Note: the PDK is modified. The flow below ran on ASAP7 with modified .lib files, in which the cells' delays, pin capacitances and power were randomly rescaled. The results are therefore not those of the original ASAP7. The other PDK files (.lef, .gds, wire RC) are unchanged.

$ cat config.mk
export PLATFORM = asap7
export DESIGN_NAME = ifid_hazard_ctrl
export DESIGN_NICKNAME = d
export VERILOG_FILES = /design/src/rtl/ifid_hazard_ctrl.sv
export SDC_FILE = /design/constraint.sdc
export NUM_CORES = 1
export LEC_CHECK = 0
export ABC_AREA = 0
export BC_NLDM_LIB_FILES = /design/modified/asap7sc7p5t_AO_RVT_FF_nldm_211120.lib /design/modified/asap7sc7p5t_INVBUF_RVT_FF_nldm_220122.lib /design/modified/asap7sc7p5t_OA_RVT_FF_nldm_211120.lib /design/modified/asap7sc7p5t_SIMPLE_RVT_FF_nldm_211120.lib /design/modified/asap7sc7p5t_SEQ_RVT_FF_nldm_220123.lib
export BUFFER_PORTS_ARGS = -buffer_cell BUFx2_ASAP7_75t_R
export CAP_MARGIN = 10
export CORE_ASPECT_RATIO = 1.5
export CORE_MARGIN = 0.5
export CORE_UTILIZATION = 45
export CORNER = BC
export CTS_CLUSTER_SIZE = 20
export DETAILED_ROUTE_END_ITERATION = 10
export PLACE_DENSITY_LB_ADDON = 0.2
export SLEW_MARGIN = 20
export SYNTH_ARGS = -nofsm -noshare
export SYNTH_HDL_FRONTEND = slang
export SYNTH_SLANG_ARGS = --single-unit
$ cat constraint.sdc
# times in ps, capacitances in fF
create_clock -name clk -period 270 [get_ports clk]
set_input_delay 40.5 -clock clk [delete_from_list [all_inputs] [get_ports clk]]
set_output_delay 40.5 -clock clk [all_outputs]
set_load 0.5 [all_outputs]
$ cat src/rtl/ifid_hazard_ctrl.sv
// ifid_hazard_ctrl: IF/ID stall/flush, PC hold, ID/EX bubble and EX hold sequencing with imem timeout
module ifid_hazard_ctrl #(
  parameter int REG_ADDR_W   = 5,
  parameter int MC_LAT       = 4,
  parameter int IMEM_TIMEOUT = 64
) (
  input  logic                  clk,
  input  logic                  reset,
  input  logic [REG_ADDR_W-1:0] id_rs1,
  input  logic [REG_ADDR_W-1:0] id_rs2,
  input  logic                  id_uses_rs1,
  input  logic                  id_uses_rs2,
  input  logic                  ex_valid,
  input  logic [REG_ADDR_W-1:0] ex_rd,
  input  logic                  ex_mem_read,
  input  logic                  ex_mc_start,
  input  logic                  branch_taken,
  input  logic                  imem_ready,
  output logic                  IFIDWrite,
  output logic                  ifid_flush,
  output logic                  pc_hold,
  output logic                  idex_bubble,
  output logic                  ex_hold,
  output logic                  imem_err,
  output logic [1:0]            state_o
);
  localparam int TW = $clog2(IMEM_TIMEOUT + 1);
  typedef enum logic [1:0] {RUN = 2'd0, MCWAIT = 2'd1, IWAIT = 2'd2} state_t;
  state_t state_q, state_d;
  logic [7:0] mc_cnt_q, mc_cnt_d;
  logic [TW-1:0] to_cnt_q, to_cnt_d;
  logic imem_err_q, imem_err_d;
  logic load_use, br, mc, stall, flush, hold, bubble, exh;
  assign load_use = ex_valid & ex_mem_read & (ex_rd != '0) &
                    ((id_uses_rs1 & (id_rs1 == ex_rd)) | (id_uses_rs2 & (id_rs2 == ex_rd)));
  assign br = ex_valid & branch_taken;
  assign mc = ex_valid & ex_mc_start;
  always_comb begin
    state_d  = state_q;
    mc_cnt_d = mc_cnt_q;
    to_cnt_d = to_cnt_q;
    stall    = 1'b0;
    flush    = 1'b0;
    hold     = 1'b0;
    bubble   = 1'b0;
    exh      = 1'b0;
    if (state_q == RUN) begin
      if (br) begin
        flush  = 1'b1;
        bubble = 1'b1;
      end else if (mc) begin
        stall    = 1'b1;
        hold     = 1'b1;
        exh      = 1'b1;
        state_d  = (MC_LAT > 2) ? MCWAIT : RUN;
        mc_cnt_d = 8'(MC_LAT - 2);
      end else if (load_use) begin
        stall  = 1'b1;
        hold   = 1'b1;
        bubble = 1'b1;
      end else if (!imem_ready) begin
        flush    = 1'b1;
        hold     = 1'b1;
        state_d  = IWAIT;
        to_cnt_d = TW'(1);
      end
    end else if (state_q == MCWAIT) begin
      stall    = 1'b1;
      hold     = 1'b1;
      exh      = 1'b1;
      mc_cnt_d = mc_cnt_q - 8'd1;
      state_d  = (mc_cnt_q <= 8'd1) ? RUN : MCWAIT;
    end else begin
      flush    = !imem_ready | br;
      hold     = !imem_ready & !br;
      bubble   = br;
      state_d  = imem_ready ? RUN : IWAIT;
      to_cnt_d = imem_ready ? '0 : (to_cnt_q == TW'(IMEM_TIMEOUT)) ? to_cnt_q : to_cnt_q + TW'(1);
    end
    imem_err_d = imem_err_q | (to_cnt_d == TW'(IMEM_TIMEOUT));
  end
  always_ff @(posedge clk or posedge reset) begin
    if (reset) begin
      state_q    <= RUN;
      mc_cnt_q   <= '0;
      to_cnt_q   <= '0;
      imem_err_q <= 1'b0;
    end else begin
      state_q    <= state_d;
      mc_cnt_q   <= mc_cnt_d;
      to_cnt_q   <= to_cnt_d;
      imem_err_q <= imem_err_d;
    end
  end
  assign IFIDWrite   = stall & ~reset;
  assign ifid_flush  = flush & ~reset;
  assign pc_hold     = hold & ~reset;
  assign idex_bubble = bubble & ~reset;
  assign ex_hold     = exh & ~reset;
  assign imem_err    = imem_err_q & ~reset;
  assign state_o     = state_q;
endmodule
$ cat asap7_excerpts/config.mk
# Some lines of asap7/config.mk
# A value set with ?= is a default, which the design's own settings replace.
export DONT_USE_CELLS          = *x1p*_ASAP7* *xp*_ASAP7*
export DONT_USE_CELLS          += SDF* ICG*
export IO_PLACER_H             ?= M4
export IO_PLACER_V             ?= M5
export MIN_ROUTING_LAYER       ?= M2
export MIN_CLK_ROUTING_LAYER   ?= M4
export MAX_ROUTING_LAYER       ?= M7
$ cat asap7_excerpts/tech.lef
# Some lines of asap7/lef/asap7_tech_1x_201209.lef
LAYER M2
  TYPE ROUTING ;
  DIRECTION HORIZONTAL ;
  WIDTH 0.018 ;
  PITCH 0.045 0.036 ;
END M2
LAYER M3
  TYPE ROUTING ;
  DIRECTION VERTICAL ;
  PITCH 0.036 ;
  WIDTH 0.018 ;
END M3
LAYER M4
  TYPE ROUTING ;
  DIRECTION HORIZONTAL ;
  PITCH 0.048 ;
  WIDTH 0.024 ;
END M4
LAYER M5
  TYPE ROUTING ;
  DIRECTION VERTICAL ;
  PITCH 0.048 ;
  WIDTH 0.024 ;
END M5
LAYER M6
  TYPE ROUTING ;
  DIRECTION HORIZONTAL ;
  PITCH 0.064 ;
  WIDTH 0.032 ;
END M6
LAYER M7
  TYPE ROUTING ;
  DIRECTION VERTICAL ;
  PITCH 0.064 ;
  WIDTH 0.032 ;
  TYPE ROUTING ;
  DIRECTION VERTICAL ;
END M7
# Some lines of asap7/lef/asap7sc7p5t_28_R_1x_220121a.lef
SITE asap7sc7p5t
  CLASS CORE ;
  SIZE 0.054 BY 0.270 ;
END asap7sc7p5t
$ cat asap7_excerpts/setRC.tcl
# Some lines of asap7/setRC.tcl
# Resistance in kohm and capacitance in fF, per um of wire. Final timing uses extracted values instead.
set_layer_rc -layer M2 -resistance 4.62311E-02 -capacitance 1.84542E-01
set_layer_rc -layer M3 -resistance 3.63251E-02 -capacitance 1.53955E-01
set_layer_rc -layer M4 -resistance 2.03083E-02 -capacitance 1.89434E-01
set_layer_rc -layer M5 -resistance 1.93005E-02 -capacitance 1.71593E-01
set_layer_rc -layer M6 -resistance 1.18619E-02 -capacitance 1.76146E-01
set_layer_rc -layer M7 -resistance 1.25311E-02 -capacitance 1.47030E-01
set_wire_rc -signal -resistance 3.23151E-02 -capacitance 1.73323E-01
set_wire_rc -clock -resistance 5.13971E-02 -capacitance 1.44549E-01
$ cat asap7_excerpts/modified/cells.lib
/* modified .lib (not the original values) */
/* Excerpt of the modified library that the flow read. It holds, for a selection of cell families,
   the type with the most total area after synthesis (run 1). It also covers part of the worst setup
   path after layout (run 1). Delay tables are given for some arcs of that path, cut to the rows and
   columns near its slews and loads. Where several tables fit an arc's edges, the slowest sets its
   delay; tables that set no delay on this path are left out. Further tables are examples, with
   their first few index points only. All files have the units and conditions of the first.
   Everything else is left out. */
/* /design/modified/asap7sc7p5t_AO_RVT_FF_nldm_211120.lib (modified) */
library (asap7sc7p5t_AO_RVT_FF_nldm_211120) {
  delay_model : table_lookup;
  capacitive_load_unit (1,ff);
  leakage_power_unit : "1pW";
  time_unit : "1ps";
  voltage_unit : "1V";
  nom_voltage : 0.77;
  lu_table_template (delay_template_7x7_x1) {
    variable_1 : input_net_transition;
    variable_2 : total_output_net_capacitance;
  }
  cell (AO22x2_ASAP7_75t_R) {
    area : 0.1458;
    pin (Y) {
      direction : output;
      function : "(A1 * A2) + (B1 * B2)";
      timing () {
        related_pin : "B2";
        timing_sense : positive_unate;
        timing_type : combinational;
        when : "(!A1 * A2 * B1)";
        cell_fall (delay_template_7x7_x1) {
          index_1 ("5, 10, 20");
          index_2 ("1.44, 2.88");
          values ( \
            "20.3696, 23.178", \
            "22.0312, 24.6595", \
            "25.3042, 28.0942" \
          );
        }
      }
    }
    pin (A1) {
      direction : input;
      capacitance : 0.647156;
      rise_capacitance : 0.647156;
      fall_capacitance : 0.646752;
    }
    pin (A2) {
      direction : input;
      capacitance : 0.703361;
      rise_capacitance : 0.694957;
      fall_capacitance : 0.703361;
    }
    pin (B1) {
      direction : input;
      capacitance : 0.688601;
      rise_capacitance : 0.688601;
      fall_capacitance : 0.680076;
    }
    pin (B2) {
      direction : input;
      capacitance : 0.733106;
      rise_capacitance : 0.733106;
      fall_capacitance : 0.733065;
    }
  }
  cell (AOI21x1_ASAP7_75t_R) {
    area : 0.11664;
    leakage_power () {
      value : 151.89;
    }
    pin (Y) {
      direction : output;
      function : "(!A1 * !B) + (!A2 * !B)";
      timing () {
        related_pin : "B";
        timing_sense : negative_unate;
        timing_type : combinational;
        when : "(A1 * !A2)";
        cell_rise (delay_template_7x7_x1) {
          index_1 ("5, 10");
          index_2 ("1.44, 2.88, 5.76");
          values ( \
            "10.6067, 14.8165, 23.0376", \
            "12.2781, 16.4628, 24.7242" \
          );
        }
      }
    }
    pin (A1) {
      direction : input;
      capacitance : 1.40096;
      rise_capacitance : 1.38231;
      fall_capacitance : 1.40096;
    }
    pin (A2) {
      direction : input;
      capacitance : 1.23144;
      rise_capacitance : 1.23039;
      fall_capacitance : 1.23144;
    }
    pin (B) {
      direction : input;
      capacitance : 1.40303;
      rise_capacitance : 1.40303;
      fall_capacitance : 1.40022;
    }
  }
}
/* /design/modified/asap7sc7p5t_INVBUF_RVT_FF_nldm_220122.lib (modified) */
library (asap7sc7p5t_INVBUF_RVT_FF_nldm_211120) {
  lu_table_template (delay_template_7x7_x1) {
    variable_1 : input_net_transition;
    variable_2 : total_output_net_capacitance;
  }
  cell (BUFx2_ASAP7_75t_R) {
    area : 0.0729;
    leakage_power () {
      value : 99.1556;
    }
    pin (Y) {
      direction : output;
      function : "A";
    }
    pin (A) {
      direction : input;
      capacitance : 0.507797;
      rise_capacitance : 0.507797;
      fall_capacitance : 0.507501;
    }
  }
  cell (BUFx3_ASAP7_75t_R) {
    area : 0.08748;
    pin (Y) {
      direction : output;
      function : "A";
      timing () {
        related_pin : "A";
        timing_sense : positive_unate;
        timing_type : combinational;
        cell_rise (delay_template_7x7_x1) {
          index_1 ("5, 10");
          index_2 ("1.44, 2.88, 5.76");
          values ( \
            "14.8468, 16.9865, 20.6957", \
            "16.8036, 18.9153, 22.6104" \
          );
        }
      }
    }
    pin (A) {
      direction : input;
      capacitance : 0.610291;
      rise_capacitance : 0.610162;
      fall_capacitance : 0.610291;
    }
  }
  cell (INVx1_ASAP7_75t_R) {
    area : 0.04374;
    leakage_power () {
      value : 43.3795;
    }
    pin (Y) {
      direction : output;
      function : "!A";
      timing () {
        related_pin : "A";
        timing_sense : negative_unate;
        timing_type : combinational;
        cell_rise (delay_template_7x7_x1) {
          index_1 ("5, 10");
          index_2 ("0.72, 1.44, 2.88");
          values ( \
            "5.14806, 7.10554, 10.9386", \
            "6.61307, 8.77241, 12.5882" \
          );
        }
      }
    }
    pin (A) {
      direction : input;
      capacitance : 0.629019;
      rise_capacitance : 0.628984;
      fall_capacitance : 0.629019;
    }
  }
}
/* /design/modified/asap7sc7p5t_OA_RVT_FF_nldm_211120.lib (modified) */
library (asap7sc7p5t_OA_RVT_FF_nldm_211120) {
  lu_table_template (delay_template_7x7_x1) {
    variable_1 : input_net_transition;
    variable_2 : total_output_net_capacitance;
  }
  cell (OA21x2_ASAP7_75t_R) {
    area : 0.10206;
    leakage_power () {
      value : 228.498;
    }
    pin (Y) {
      direction : output;
      function : "(A1 * B) + (A2 * B)";
      timing () {
        related_pin : "A1";
        timing_sense : positive_unate;
        timing_type : combinational;
        cell_rise (delay_template_7x7_x1) {
          index_1 ("10, 20, 40");
          index_2 ("2.88, 5.76");
          values ( \
            "31.6934, 38.6854", \
            "36.1746, 43.1523", \
            "42.9053, 49.9662" \
          );
        }
      }
    }
    pin (A1) {
      direction : input;
      capacitance : 0.828598;
      rise_capacitance : 0.817561;
      fall_capacitance : 0.828598;
    }
    pin (A2) {
      direction : input;
      capacitance : 0.868977;
      rise_capacitance : 0.868977;
      fall_capacitance : 0.868884;
    }
    pin (B) {
      direction : input;
      capacitance : 0.85267;
      rise_capacitance : 0.85267;
      fall_capacitance : 0.843198;
    }
  }
}
/* /design/modified/asap7sc7p5t_SIMPLE_RVT_FF_nldm_211120.lib (modified) */
library (asap7sc7p5t_SIMPLE_RVT_FF_nldm_250407) {
  lu_table_template (delay_template_7x7) {
    variable_1 : input_net_transition;
    variable_2 : total_output_net_capacitance;
  }
  power_lut_template (power_template_7x7) {
    variable_1 : input_transition_time;
    variable_2 : total_output_net_capacitance;
  }
  cell (AND3x1_ASAP7_75t_R) {
    area : 0.08748;
    cell_leakage_power : 123.806;
    leakage_power () {
      value : 123.806;
    }
    pin (Y) {
      direction : output;
      function : "(A * B * C)";
      timing () {
        related_pin : "B";
        timing_sense : positive_unate;
        timing_type : combinational;
        cell_rise (delay_template_7x7) {
          index_1 ("20, 40");
          index_2 ("0.72, 1.44");
          values ( \
            "21.9288, 24.8536", \
            "24.953, 27.9568" \
          );
        }
      }
      internal_power () {
        related_pin : "C";
        rise_power (power_template_7x7) {
          index_1 ("5, 10, 20");
          index_2 ("0.72, 1.44");
          values ( \
            "0.369367, 0.379398", \
            "0.358476, 0.368399", \
            "0.348371, 0.354862" \
          );
        }
      }
    }
    pin (A) {
      direction : input;
      capacitance : 0.58799;
      rise_capacitance : 0.58718;
      fall_capacitance : 0.58799;
    }
    pin (B) {
      direction : input;
      capacitance : 0.551202;
      rise_capacitance : 0.551202;
      fall_capacitance : 0.541148;
    }
    pin (C) {
      direction : input;
      capacitance : 0.580875;
      rise_capacitance : 0.580875;
      fall_capacitance : 0.57013;
    }
  }
  cell (NAND2x1_ASAP7_75t_R) {
    area : 0.08748;
    cell_leakage_power : 129.981;
    leakage_power () {
      value : 129.981;
    }
    pin (Y) {
      direction : output;
      function : "(!A) + (!B)";
      timing () {
        related_pin : "A";
        timing_sense : negative_unate;
        timing_type : combinational;
        cell_rise (delay_template_7x7) {
          index_1 ("5, 10");
          index_2 ("0.72, 1.44, 2.88");
          values ( \
            "8.06514, 10.1475, 14.1953", \
            "9.76974, 11.8645, 15.9399" \
          );
        }
      }
    }
    pin (A) {
      direction : input;
      capacitance : 0.992662;
      rise_capacitance : 0.992662;
      fall_capacitance : 0.961685;
    }
    pin (B) {
      direction : input;
      capacitance : 0.994106;
      rise_capacitance : 0.992625;
      fall_capacitance : 0.994106;
    }
  }
  cell (NOR2x1_ASAP7_75t_R) {
    area : 0.08748;
    cell_leakage_power : 97.7093;
    leakage_power () {
      value : 97.7093;
    }
    pin (Y) {
      direction : output;
      function : "(!A * !B)";
      timing () {
        related_pin : "A";
        timing_sense : negative_unate;
        timing_type : combinational;
        cell_rise (delay_template_7x7) {
          index_1 ("5, 10, 20");
          index_2 ("0.72, 1.44");
          values ( \
            "7.13901, 9.12662", \
            "8.42133, 10.4724", \
            "10.0734, 12.5188" \
          );
        }
      }
    }
    pin (A) {
      direction : input;
      capacitance : 1.01318;
      rise_capacitance : 0.979058;
      fall_capacitance : 1.01318;
    }
    pin (B) {
      direction : input;
      capacitance : 1.0269;
      rise_capacitance : 1.0269;
      fall_capacitance : 1.02507;
    }
  }
  cell (OR3x1_ASAP7_75t_R) {
    area : 0.08748;
    cell_leakage_power : 155.806;
    leakage_power () {
      value : 155.806;
    }
    pin (Y) {
      direction : output;
      function : "(A) + (B) + (C)";
      timing () {
        related_pin : "A";
        timing_sense : positive_unate;
        timing_type : combinational;
        cell_rise (delay_template_7x7) {
          index_1 ("5, 10, 20");
          index_2 ("0.72, 1.44, 2.88");
          values ( \
            "13.6802, 16.5306, 21.8731", \
            "15.6073, 18.4613, 23.8142", \
            "18.2396, 21.1347, 26.5609" \
          );
        }
      }
    }
    pin (A) {
      direction : input;
      capacitance : 0.627547;
      rise_capacitance : 0.627547;
      fall_capacitance : 0.626368;
    }
    pin (B) {
      direction : input;
      capacitance : 0.58866;
      rise_capacitance : 0.577402;
      fall_capacitance : 0.58866;
    }
    pin (C) {
      direction : input;
      capacitance : 0.620417;
      rise_capacitance : 0.607836;
      fall_capacitance : 0.620417;
    }
  }
  cell (TIEHIx1_ASAP7_75t_R) {
    area : 0.04374;
    cell_leakage_power : 1.47889;
    leakage_power () {
      value : 1.47889;
    }
    pin (H) {
      direction : output;
      function : "1";
    }
  }
  cell (XNOR2x2_ASAP7_75t_R) {
    area : 0.16038;
    cell_leakage_power : 174.432;
    leakage_power () {
      value : 174.432;
    }
    pin (Y) {
      direction : output;
      function : "(A * B) + (!A * !B)";
      timing () {
        related_pin : "B";
        timing_sense : negative_unate;
        timing_type : combinational;
        when : "!A";
        cell_fall (delay_template_7x7) {
          index_1 ("5, 10");
          index_2 ("1.44, 2.88");
          values ( \
            "40.524, 44.8053", \
            "42.5042, 46.777" \
          );
        }
      }
      internal_power () {
        related_pin : "B";
        rise_power (power_template_7x7) {
          index_1 ("5, 10");
          index_2 ("1.44, 2.88");
          values ( \
            "1.37095, 1.39258", \
            "1.35785, 1.37819" \
          );
        }
      }
    }
    pin (A) {
      direction : input;
      capacitance : 1.39609;
      rise_capacitance : 1.38782;
      fall_capacitance : 1.39609;
    }
    pin (B) {
      direction : input;
      capacitance : 1.3085;
      rise_capacitance : 1.3085;
      fall_capacitance : 1.1845;
    }
  }
}
/* /design/modified/asap7sc7p5t_SEQ_RVT_FF_nldm_220123.lib (modified) */
library (asap7sc7p5t_SEQ_RVT_FF_nldm_220123) {
  lu_table_template (delay_template_7x7) {
    variable_1 : input_net_transition;
    variable_2 : total_output_net_capacitance;
  }
  power_lut_template (passive_power_template_7x1) {
    variable_1 : input_transition_time;
  }
  cell (DFFASRHQNx1_ASAP7_75t_R) {
    area : 0.37908;
    leakage_power () {
      value : 406.129;
    }
    pin (QN) {
      direction : output;
      function : "IQN";
      timing () {
        related_pin : "CLK";
        timing_sense : non_unate;
        timing_type : rising_edge;
        cell_rise (delay_template_7x7) {
          index_1 ("5, 10, 20");
          index_2 ("0.72, 1.44");
          values ( \
            "38.4217, 42.0948", \
            "39.9974, 43.681", \
            "42.8135, 46.4976" \
          );
        }
      }
    }
    pin (CLK) {
      direction : input;
      capacitance : 0.573593;
      rise_capacitance : 0.573593;
      fall_capacitance : 0.573372;
      internal_power () {
        when : "(!D * !RESETN * !SETN * !QN)";
        rise_power (passive_power_template_7x1) {
          index_1 ("5, 10");
          values ( \
            "0.284325, 0.280211" \
          );
        }
      }
    }
    pin (D) {
      direction : input;
      capacitance : 0.710709;
      rise_capacitance : 0.710709;
      fall_capacitance : 0.707383;
    }
    pin (RESETN) {
      direction : input;
      capacitance : 0.915316;
      rise_capacitance : 0.915316;
      fall_capacitance : 0.912345;
    }
    pin (SETN) {
      direction : input;
      capacitance : 1.32748;
      rise_capacitance : 1.32481;
      fall_capacitance : 1.32748;
    }
    ff (IQN,IQNN) {
      clear : "!SETN";
      clocked_on : "CLK";
      next_state : "!D";
      preset : "!RESETN";
    }
  }
}
(results with the modified .lib)
### Use of the excerpt's cells after synthesis (run 1)

Cells by type
* DFFASRHQNx1: number 18, total area 6.823 um^2
* XNOR2x2: number 13, total area 2.085 um^2
* AND3x1: number 12, total area 1.050 um^2
* AOI21x1: number 8, total area 0.933 um^2
* NAND2x1: number 10, total area 0.875 um^2
* INVx1: number 18, total area 0.787 um^2
* OA21x2: number 7, total area 0.714 um^2
* NOR2x1: number 7, total area 0.612 um^2
* BUFx2: number 5, total area 0.364 um^2
* OR3x1: number 4, total area 0.350 um^2
* TIEHIx1: number 1, total area 0.044 um^2
* other types (20): number 42, total area 4.724 um^2
* all cells: number 145, total area 19.362 um^2

### Worst setup path after layout (run 1), arc by arc

Extracted parasitics: loads include the wires, and delays are computed at the effective capacitance, not at the whole load.

* kind: input port to output port
* input arrival: 40.5 ps

Arcs
* BUFx3: timing arc A->Y, edges rise->rise, wire delay to the input 0.0 ps, slew at the input 0.1 ps, fanout 1, output load 1.45 fF, arc delay 12.9 ps
* XNOR2x2: timing arc B->Y, edges rise->fall, wire delay to the input 0.2 ps, slew at the input 8.0 ps, fanout 1, output load 0.67 fF, arc delay 39.4 ps
* AND4x1: timing arc D->Y, edges fall->fall, wire delay to the input 0.1 ps, slew at the input 10.8 ps, fanout 1, output load 1.03 fF, arc delay 16.5 ps
* AO22x2: timing arc B2->Y, edges fall->fall, wire delay to the input 0.1 ps, slew at the input 8.8 ps, fanout 2, output load 1.87 fF, arc delay 22.4 ps
* AND2x4: timing arc B->Y, edges fall->fall, wire delay to the input 0.2 ps, slew at the input 10.7 ps, fanout 2, output load 2.28 fF, arc delay 16.5 ps
* AOI21x1: timing arc B->Y, edges fall->rise, wire delay to the input 0.2 ps, slew at the input 7.3 ps, fanout 2, output load 1.70 fF, arc delay 12.1 ps
* OA21x2: timing arc A1->Y, edges rise->rise, wire delay to the input 0.1 ps, slew at the input 19.4 ps, fanout 3, output load 3.12 fF, arc delay 36.4 ps
* AND3x1: timing arc B->Y, edges rise->rise, wire delay to the input 0.2 ps, slew at the input 22.9 ps, fanout 1, output load 0.65 fF, arc delay 22.1 ps
* BUFx3: timing arc A->Y, edges rise->rise, wire delay to the input 0.0 ps, slew at the input 10.0 ps, fanout 1, output load 0.58 fF, arc delay 15.5 ps

* arrival: 235.5 ps
* required time: 229.5 ps
* path slack: -6.0 ps

(results with the modified .lib)
==> results of run 1 <==
==> power by group <==
part / internal, mW / total, mW / switching, mW
registers: 0.105 / 0.139 / 0.0337
clock network: 0.0354 / 0.0704 / 0.0350
logic: 0.144 / 0.262 / 0.118
total: 0.285 / 0.471 / 0.187
==> stage by stage <==
stage	util, %	worst slack, ps	std cells	power (mW)
detailed placement	59.1	-26.9	256	0.392
global placement	59.1	-22.9	256	0.385
floorplan	-	1.55	162	0.346
global route	63.4	-10.2	262	0.486
finish	63.4	-6.04	262	0.471
CTS	62.0	-4.34	261	0.468
==> cell usage after synthesis (all sizes together) <==
| master | n |
|---|---|
| AND2 | 6 |
| AND3 | 12 |
| AND4 | 7 |
| AND5 | 2 |
| AO21 | 10 |
| AO22 | 1 |
| AO32 | 1 |
| AOI21 | 8 |
| AOI211 | 1 |
| BUF | 7 |
| DFFASRHQN | 18 |
| INV | 18 |
| NAND2 | 10 |
| NAND3 | 1 |
| NOR2 | 8 |
| OA21 | 7 |
| OA22 | 1 |
| OAI21 | 2 |
| OR2 | 2 |
| OR3 | 4 |
| OR4 | 1 |
| OR5 | 1 |
| TIEHI | 1 |
| XNOR2 | 14 |
| XOR2 | 2 |
==> kinds of logic after synthesis <==
group / share of synthesized area [%]
simple gates: 26.6
flops: 35.2
other cells: 0.226
compound gates: 17.3
xor+xnor: 13.3
buf+inv: 7.30
==> per-layer routing <==
metal  track usage, %  up-vias  part of all wire [%]
M3               19.7       92                    57
M4               1.45       29                   5.7
M6                  0        0                     0
M2               18.2      811                    32
M7                  0        -                     0
M1                  -      584                     -
M5               2.58        0                   5.2
==> layout make-up <==
type / count / area (um2) / share of cell area, %
timing repair buffer: 45 / 4.65 / 17.7
clock buffer: 4 / 0.365 / 1.39
tap: 58 / 1.69 / 6.44
sequential: 18 / 6.82 / 26.0
inverter: 18 / 0.787 / 3.00
tie: 18 / 0.787 / 3.00
multi-input combinational: 101 / 11.2 / 42.5
==> registers in the layout, summed over array words and instances, names as in the netlist <==
signal and cells:
mc_cnt_q 8, to_cnt_q 7, state_o 2, imem_err_q 1
==> worst register-to-register path, stage delays in order, from the launching register on <==
cell and delay, ps:
DFFASRHQNx1 49, OR4x1 48, OR2x6 34, NOR2x2 10, XNOR2x1 27, AO32x2 30, AND5x1 35, AO21x2 19
==> path summary, 6_finish.rpt <==
path / end / slack, ps / cells past startpoint
max in group asynchronous: mc_cnt_q[2]$_DFFE_PP0P_ / 205 / 3
min reg2reg: mc_cnt_q[0]$_DFFE_PP0P_ / 55 / 1
min: state_o[1]$_DFFE_PP0P_ / 3 / 2
min in group clk: state_o[1]$_DFFE_PP0P_ / 38 / 4
max: ifid_flush / -6 / 9
max reg2reg: imem_err_q$_DFF_PP0_ / 6 / 7
==> what timing repair did <==
action,CTS,global route
cloned,0,0
pin swaps,18,11
setup endpoints to repair,4,4
resized for setup,30,9
setup buffers,1,1
==> metrics.csv, run 1 <==
metric;value;unit
status;finished, violations left;
failing checks;negative setup slack;
Critical Setup Path Class;input port to primary output;
commonest non-fill, non-tap cell in the layout;BUFx3;
Antenna Violating Nets Remaining;0;
GRT Resource Usage Total;8.74;%
syn_area_per_cell;0.134;um2
share of post-route cells with drive strength above 1;41.2;%
RePlAce Congestion;0.502;
Worst path most repeated cell;BUFx3;
highest clock rate;3620;MHz
initial DRC count;18;
Final period util;102;%
Worst EP required;230;ps
Final Hold Fails;0;
minimum hold slack;3.09;ps
PortBufs;31;
Hold Buf Count CTS;0;
max-cap viol count;0;
Total Wirelength;387;um
Clock Latency Late Sink;44;ps
area post-placement;24.5;um2
Arr. time, crit path;236;ps
FILL cells;228;
power per cell area;17900;mW/mm2
number of global-route vias before repair;1495;
CP Cell Sequence;BUFx3 -> XNOR2x2 -> AND4x1 -> AO22x2 -> AND2x4 -> AOI21x1 -> OA21x2 -> AND3x1 -> BUFx3;
Synth top area share;35.2;%
DIE HEIGHT;9.03;um
worst setup margin;-6.04;ps
number of CTS-inserted buffers;3;
Synth Warn #;1;
Layout area overhead;35.6;%
Crit. Startpoint;id_rs2[2];
actual slew at the worst max-slew pin;67.0;ps
crit path max fanout;3;
CP top delay family;compound AO/OA/AOI/OAI gates;
GR Overflow Total;0;
htree depth;1;
Slew HR;79.0;%
CP max-delay cell;XNOR2x2;
M4 wire length;22;um
post-synthesis sequential area ratio;35.2;%
Design Area, Final;26.3;um2
Die X;6.36;um
DIE AREA;57.4;um2
Reg-to-Reg Start;to_cnt_q[0]$_DFF_PP0_;
largest net degree at the start of global routing;18;
effective utilization at floorplan;46.7;%
crit path time final;276;ps
WL per Instance;1.48;um
CTS tree;done;
CTS Buffer Depth;2;
Vias/cell;5.79;
final slew viol count;0;
Antenna Cells;0;
first-pass GRT wire length;652;um
IO Pins;32;
Yosys cell types;31;
area of the core;41.4;um2
ranking of synthesized cells by area;DFFASRHQNx1 (35%), XNOR2x2 (11%), AND3x1 (5.4%), AOI21x1 (4.8%), NAND2x1 (4.5%);
Leak;24.5;nW
num rows;29;
Critical Path Start Type;input port;
RSZ-0062 raised after global routing;true;
HP Class;input port to asynchronous set/reset pin;
worst clock skew;3.50;ps
critical path capture point type;primary output;
Clock Root Buffer;BUFx2;
M2 Wirelength;123;um
Yosys top cell by area;DFFASRHQNx1;
Vias;1516;
Clock Sinks;18;
CP bufs+invs;2;
DRT Pass-1 Iters;2;
Mapped Area;19.4;um2
number of synthesized register bits;18;
commonest non-fill, non-tap cells in the layout;BUFx3 (22), INVx1 (18), DFFASRHQNx1 (18), TIEHIx1 (18), BUFx2 (16);
M3 WL;219;um
Max stage delay on crit path;39;ps
nets;229;
Final HPWL DP;315;um
Worst IR Drop VDD;0.00672;V
Post-route DRC;0;
setup TNS;-6.04;ps
Clock transition at path regs;33;ps
Synth Instances;145;
final setup fails;1;
No activity file was read; power rests on OpenSTA's default activity.
==> run 2: changes to the inputs <==
- CORE_UTILIZATION: 45 -> 40
(results with the modified .lib)
==> metrics.csv, run 2 (same netlist as run 1, synthesis figures left out) <==
metric;value;unit;change
Final period util;102;%;-0.62 points
Worst IR Drop VDD;0.00955;V;+42%
CTS Buffer Depth;2;;unchanged
Crit path depth;9;;unchanged
largest net degree at the start of global routing;19;;+1
worst setup margin;-4.38;ps;+1.66 ps
internal power;0.282;mW;-1.0%
sw power;0.186;mW;-0.21%
Final HPWL DP;307;um;-2.6%
status;finished, violations left;;
M3 WL;225;um;+2.7%
Biggest register;mc_cnt_q;;
Final Hold Fails;0;;unchanged
commonest non-fill, non-tap cell in the layout;BUFx3;;
IO Pins;32;;unchanged
Total Wirelength;377;um;-2.6%
HP Class;input port to asynchronous set/reset pin;;
Slew HR;79.3;%;+0.23 points
critical path capture point type;primary output;;
dpl cells;260;;+1.6%
highest clock rate;3640;MHz;+0.61%
Clk pwr share;15.2;%;+0.3 points
Critical Path Start Type;input port;;
power per cell area;18000;mW/mm2;about the same
Comb pwr share;55.3;%;-0.4 points
Design Area, Final;26.1;um2;-0.78%
footprint of the multi-input gates;11.2;um2;unchanged
Vias/cell;5.46;;-5.6%
Hold Buf Count CTS;0;;unchanged
nets;228;;-0.44%
M2 Wirelength;115;um;-6.5%
GRT Resource Usage Total;8.01;%;-0.74 points
DIE AREA;63.6;um2;+11%
htree depth;1;;unchanged
number of global-route vias before repair;1557;;+4.1%
crit path max fanout;3;;unchanged
max-cap viol count;0;;unchanged
M4 wire length;20;um;-9.1%
final setup fails;1;;unchanged
Arr. time, crit path;234;ps;-2 ps
Net Sw Frac;39.8;%;+0.20 points
Critical Setup Path Class;input port to primary output;;
Worst EP required;230;ps;about the same
register area;6.82;um2;unchanged
Clock Latency Late Sink;45;ps;about the same
WL per Instance;1.42;um;-3.7%
PortBufs;31;;unchanged
DIE HEIGHT;9.52;um;+5.4%
R2R depth;7;;unchanged
area post-placement;24.6;um2;+0.48%
Max stage delay on crit path;39;ps;about the same
Util after Layout;55.4;%;-7.9 points
setup TNS;-4.38;ps;+1.66 ps
DRT Pass-1 Iters;3;;+1
share of post-route cells with drive strength above 1;40.9;%;-0.29 points
Clock Sinks;18;;unchanged
area of the core;47.0;um2;+13%
effective utilization at floorplan;41.2;%;-5.5 points
Final Non-Filler Cells;265;;+1.1%
Post-route DRC;0;;unchanged
Layout area overhead;34.6;%;
crit path time final;274;ps;-1.66 ps
RePlAce Congestion;0.483;;-3.8%
Clock transition at path regs;35;ps;about the same
commonest non-fill, non-tap cells in the layout;BUFx3 (22), INVx1 (18), DFFASRHQNx1 (18), TIEHIx1 (18), BUFx2 (16);;
CP bufs+invs;2;;unchanged
total power;0.468;mW;-0.70%
CP max-delay cell;XNOR2x2;;
Antenna Violating Nets Remaining;0;;unchanged
CTS tree;done;;
failing checks;negative setup slack;;
Reg power frac;29.4;%;about the same
Vias;1448;;-4.5%
num rows;31;;+6.9%
CP top delay family;compound AO/OA/AOI/OAI gates;;
Antenna Cells;0;;unchanged
RSZ-0062 raised after global routing;true;;
Leak;24.1;nW;-1.6%
Clock Root Buffer;BUFx2;;
first-pass GRT wire length;633;um;-2.9%
final slew viol count;0;;unchanged
worst clock skew;4.31;ps;+0.810 ps
max reg flops;8;;unchanged
actual slew at the worst max-slew pin;66.3;ps;-0.727 ps
Die X;6.68;um;+5.1%
FILL cells;272;;+19%
GR Overflow Total;0;;unchanged
number of CTS-inserted buffers;3;;unchanged
CP Cell Sequence;BUFx12f -> XNOR2x2 -> AND2x2 -> AO22x2 -> AND2x4 -> AOI21x1 -> OA21x2 -> AND3x1 -> BUFx3;;
initial DRC count;21;;+3
==> run 2: routing by layer <==
layer	part of all wire, %	vias up	GRT usage [%]
M6	0	0	0
M7	0	-	0
M1	-	582	-
M5	4.0	0	3.06
M4	5.3	20	1.57
M3	60	66	19.1
M2	31	780	14.4
==> run 2: final cells by class <==
type	instances	area share, %
tap	62	6.94
timing repair buffer	44	16.6
tie	18	3.02
clock buffer	4	1.40
sequential	18	26.2
inverter	18	3.02
multi-input combinational	101	42.8
==> run 2: worst min-delay path, stage by stage <==
cell and delay, ps:
BUFx2 20, INVx1 12, BUFx3 34
==> run 2: power groups by stage <==
stage	sequential (mW)	combinational (mW)	clock [mW]
after floorplan	0.134	0.212	0
after global placement	0.139	0.246	0
after detailed placement	0.140	0.250	0
after CTS	0.137	0.258	0.0721
after global routing	0.140	0.269	0.0746
final	0.138	0.259	0.0713
==> run 2: worst paths after layout <==
kind | startpoint | to | slack [ps]
min in group clk | ex_mc_start | state_o[1]$_DFFE_PP0P_ | 35
max in group asynchronous | reset | to_cnt_q[1]$_DFF_PP0_ | 207
setup / recovery | ex_rd[2] | ifid_flush | -4
hold / removal | reset | state_o[1]$_DFFE_PP0P_ | 34
setup reg to reg | to_cnt_q[3]$_DFF_PP0_ | imem_err_q$_DFF_PP0_ | 12
hold reg to reg | mc_cnt_q[0]$_DFFE_PP0P_ | mc_cnt_q[0]$_DFFE_PP0P_ | 54
==> run 2: what timing repair did <==
| action | 4_1_cts | 5_1_grt |
|---|---|---|
| setup buffers | 1 | 0 |
| resized for setup | 33 | 4 |
| setup endpoints to repair | 4 | 3 |
| pin swaps | 18 | 0 |
==> run 2: metrics by stage <==
stage / setup slack (ps) / hold WS [ps]
2_1_floorplan: 1.55 / 50.6
3_3_place_gp: -23.2 / 52.9
3_5_place_dp: -26.5 / 53.4
4_1_cts: -3.54 / 34.9
5_1_grt: -10.2 / 35.8
6_report: -4.38 / 34.3
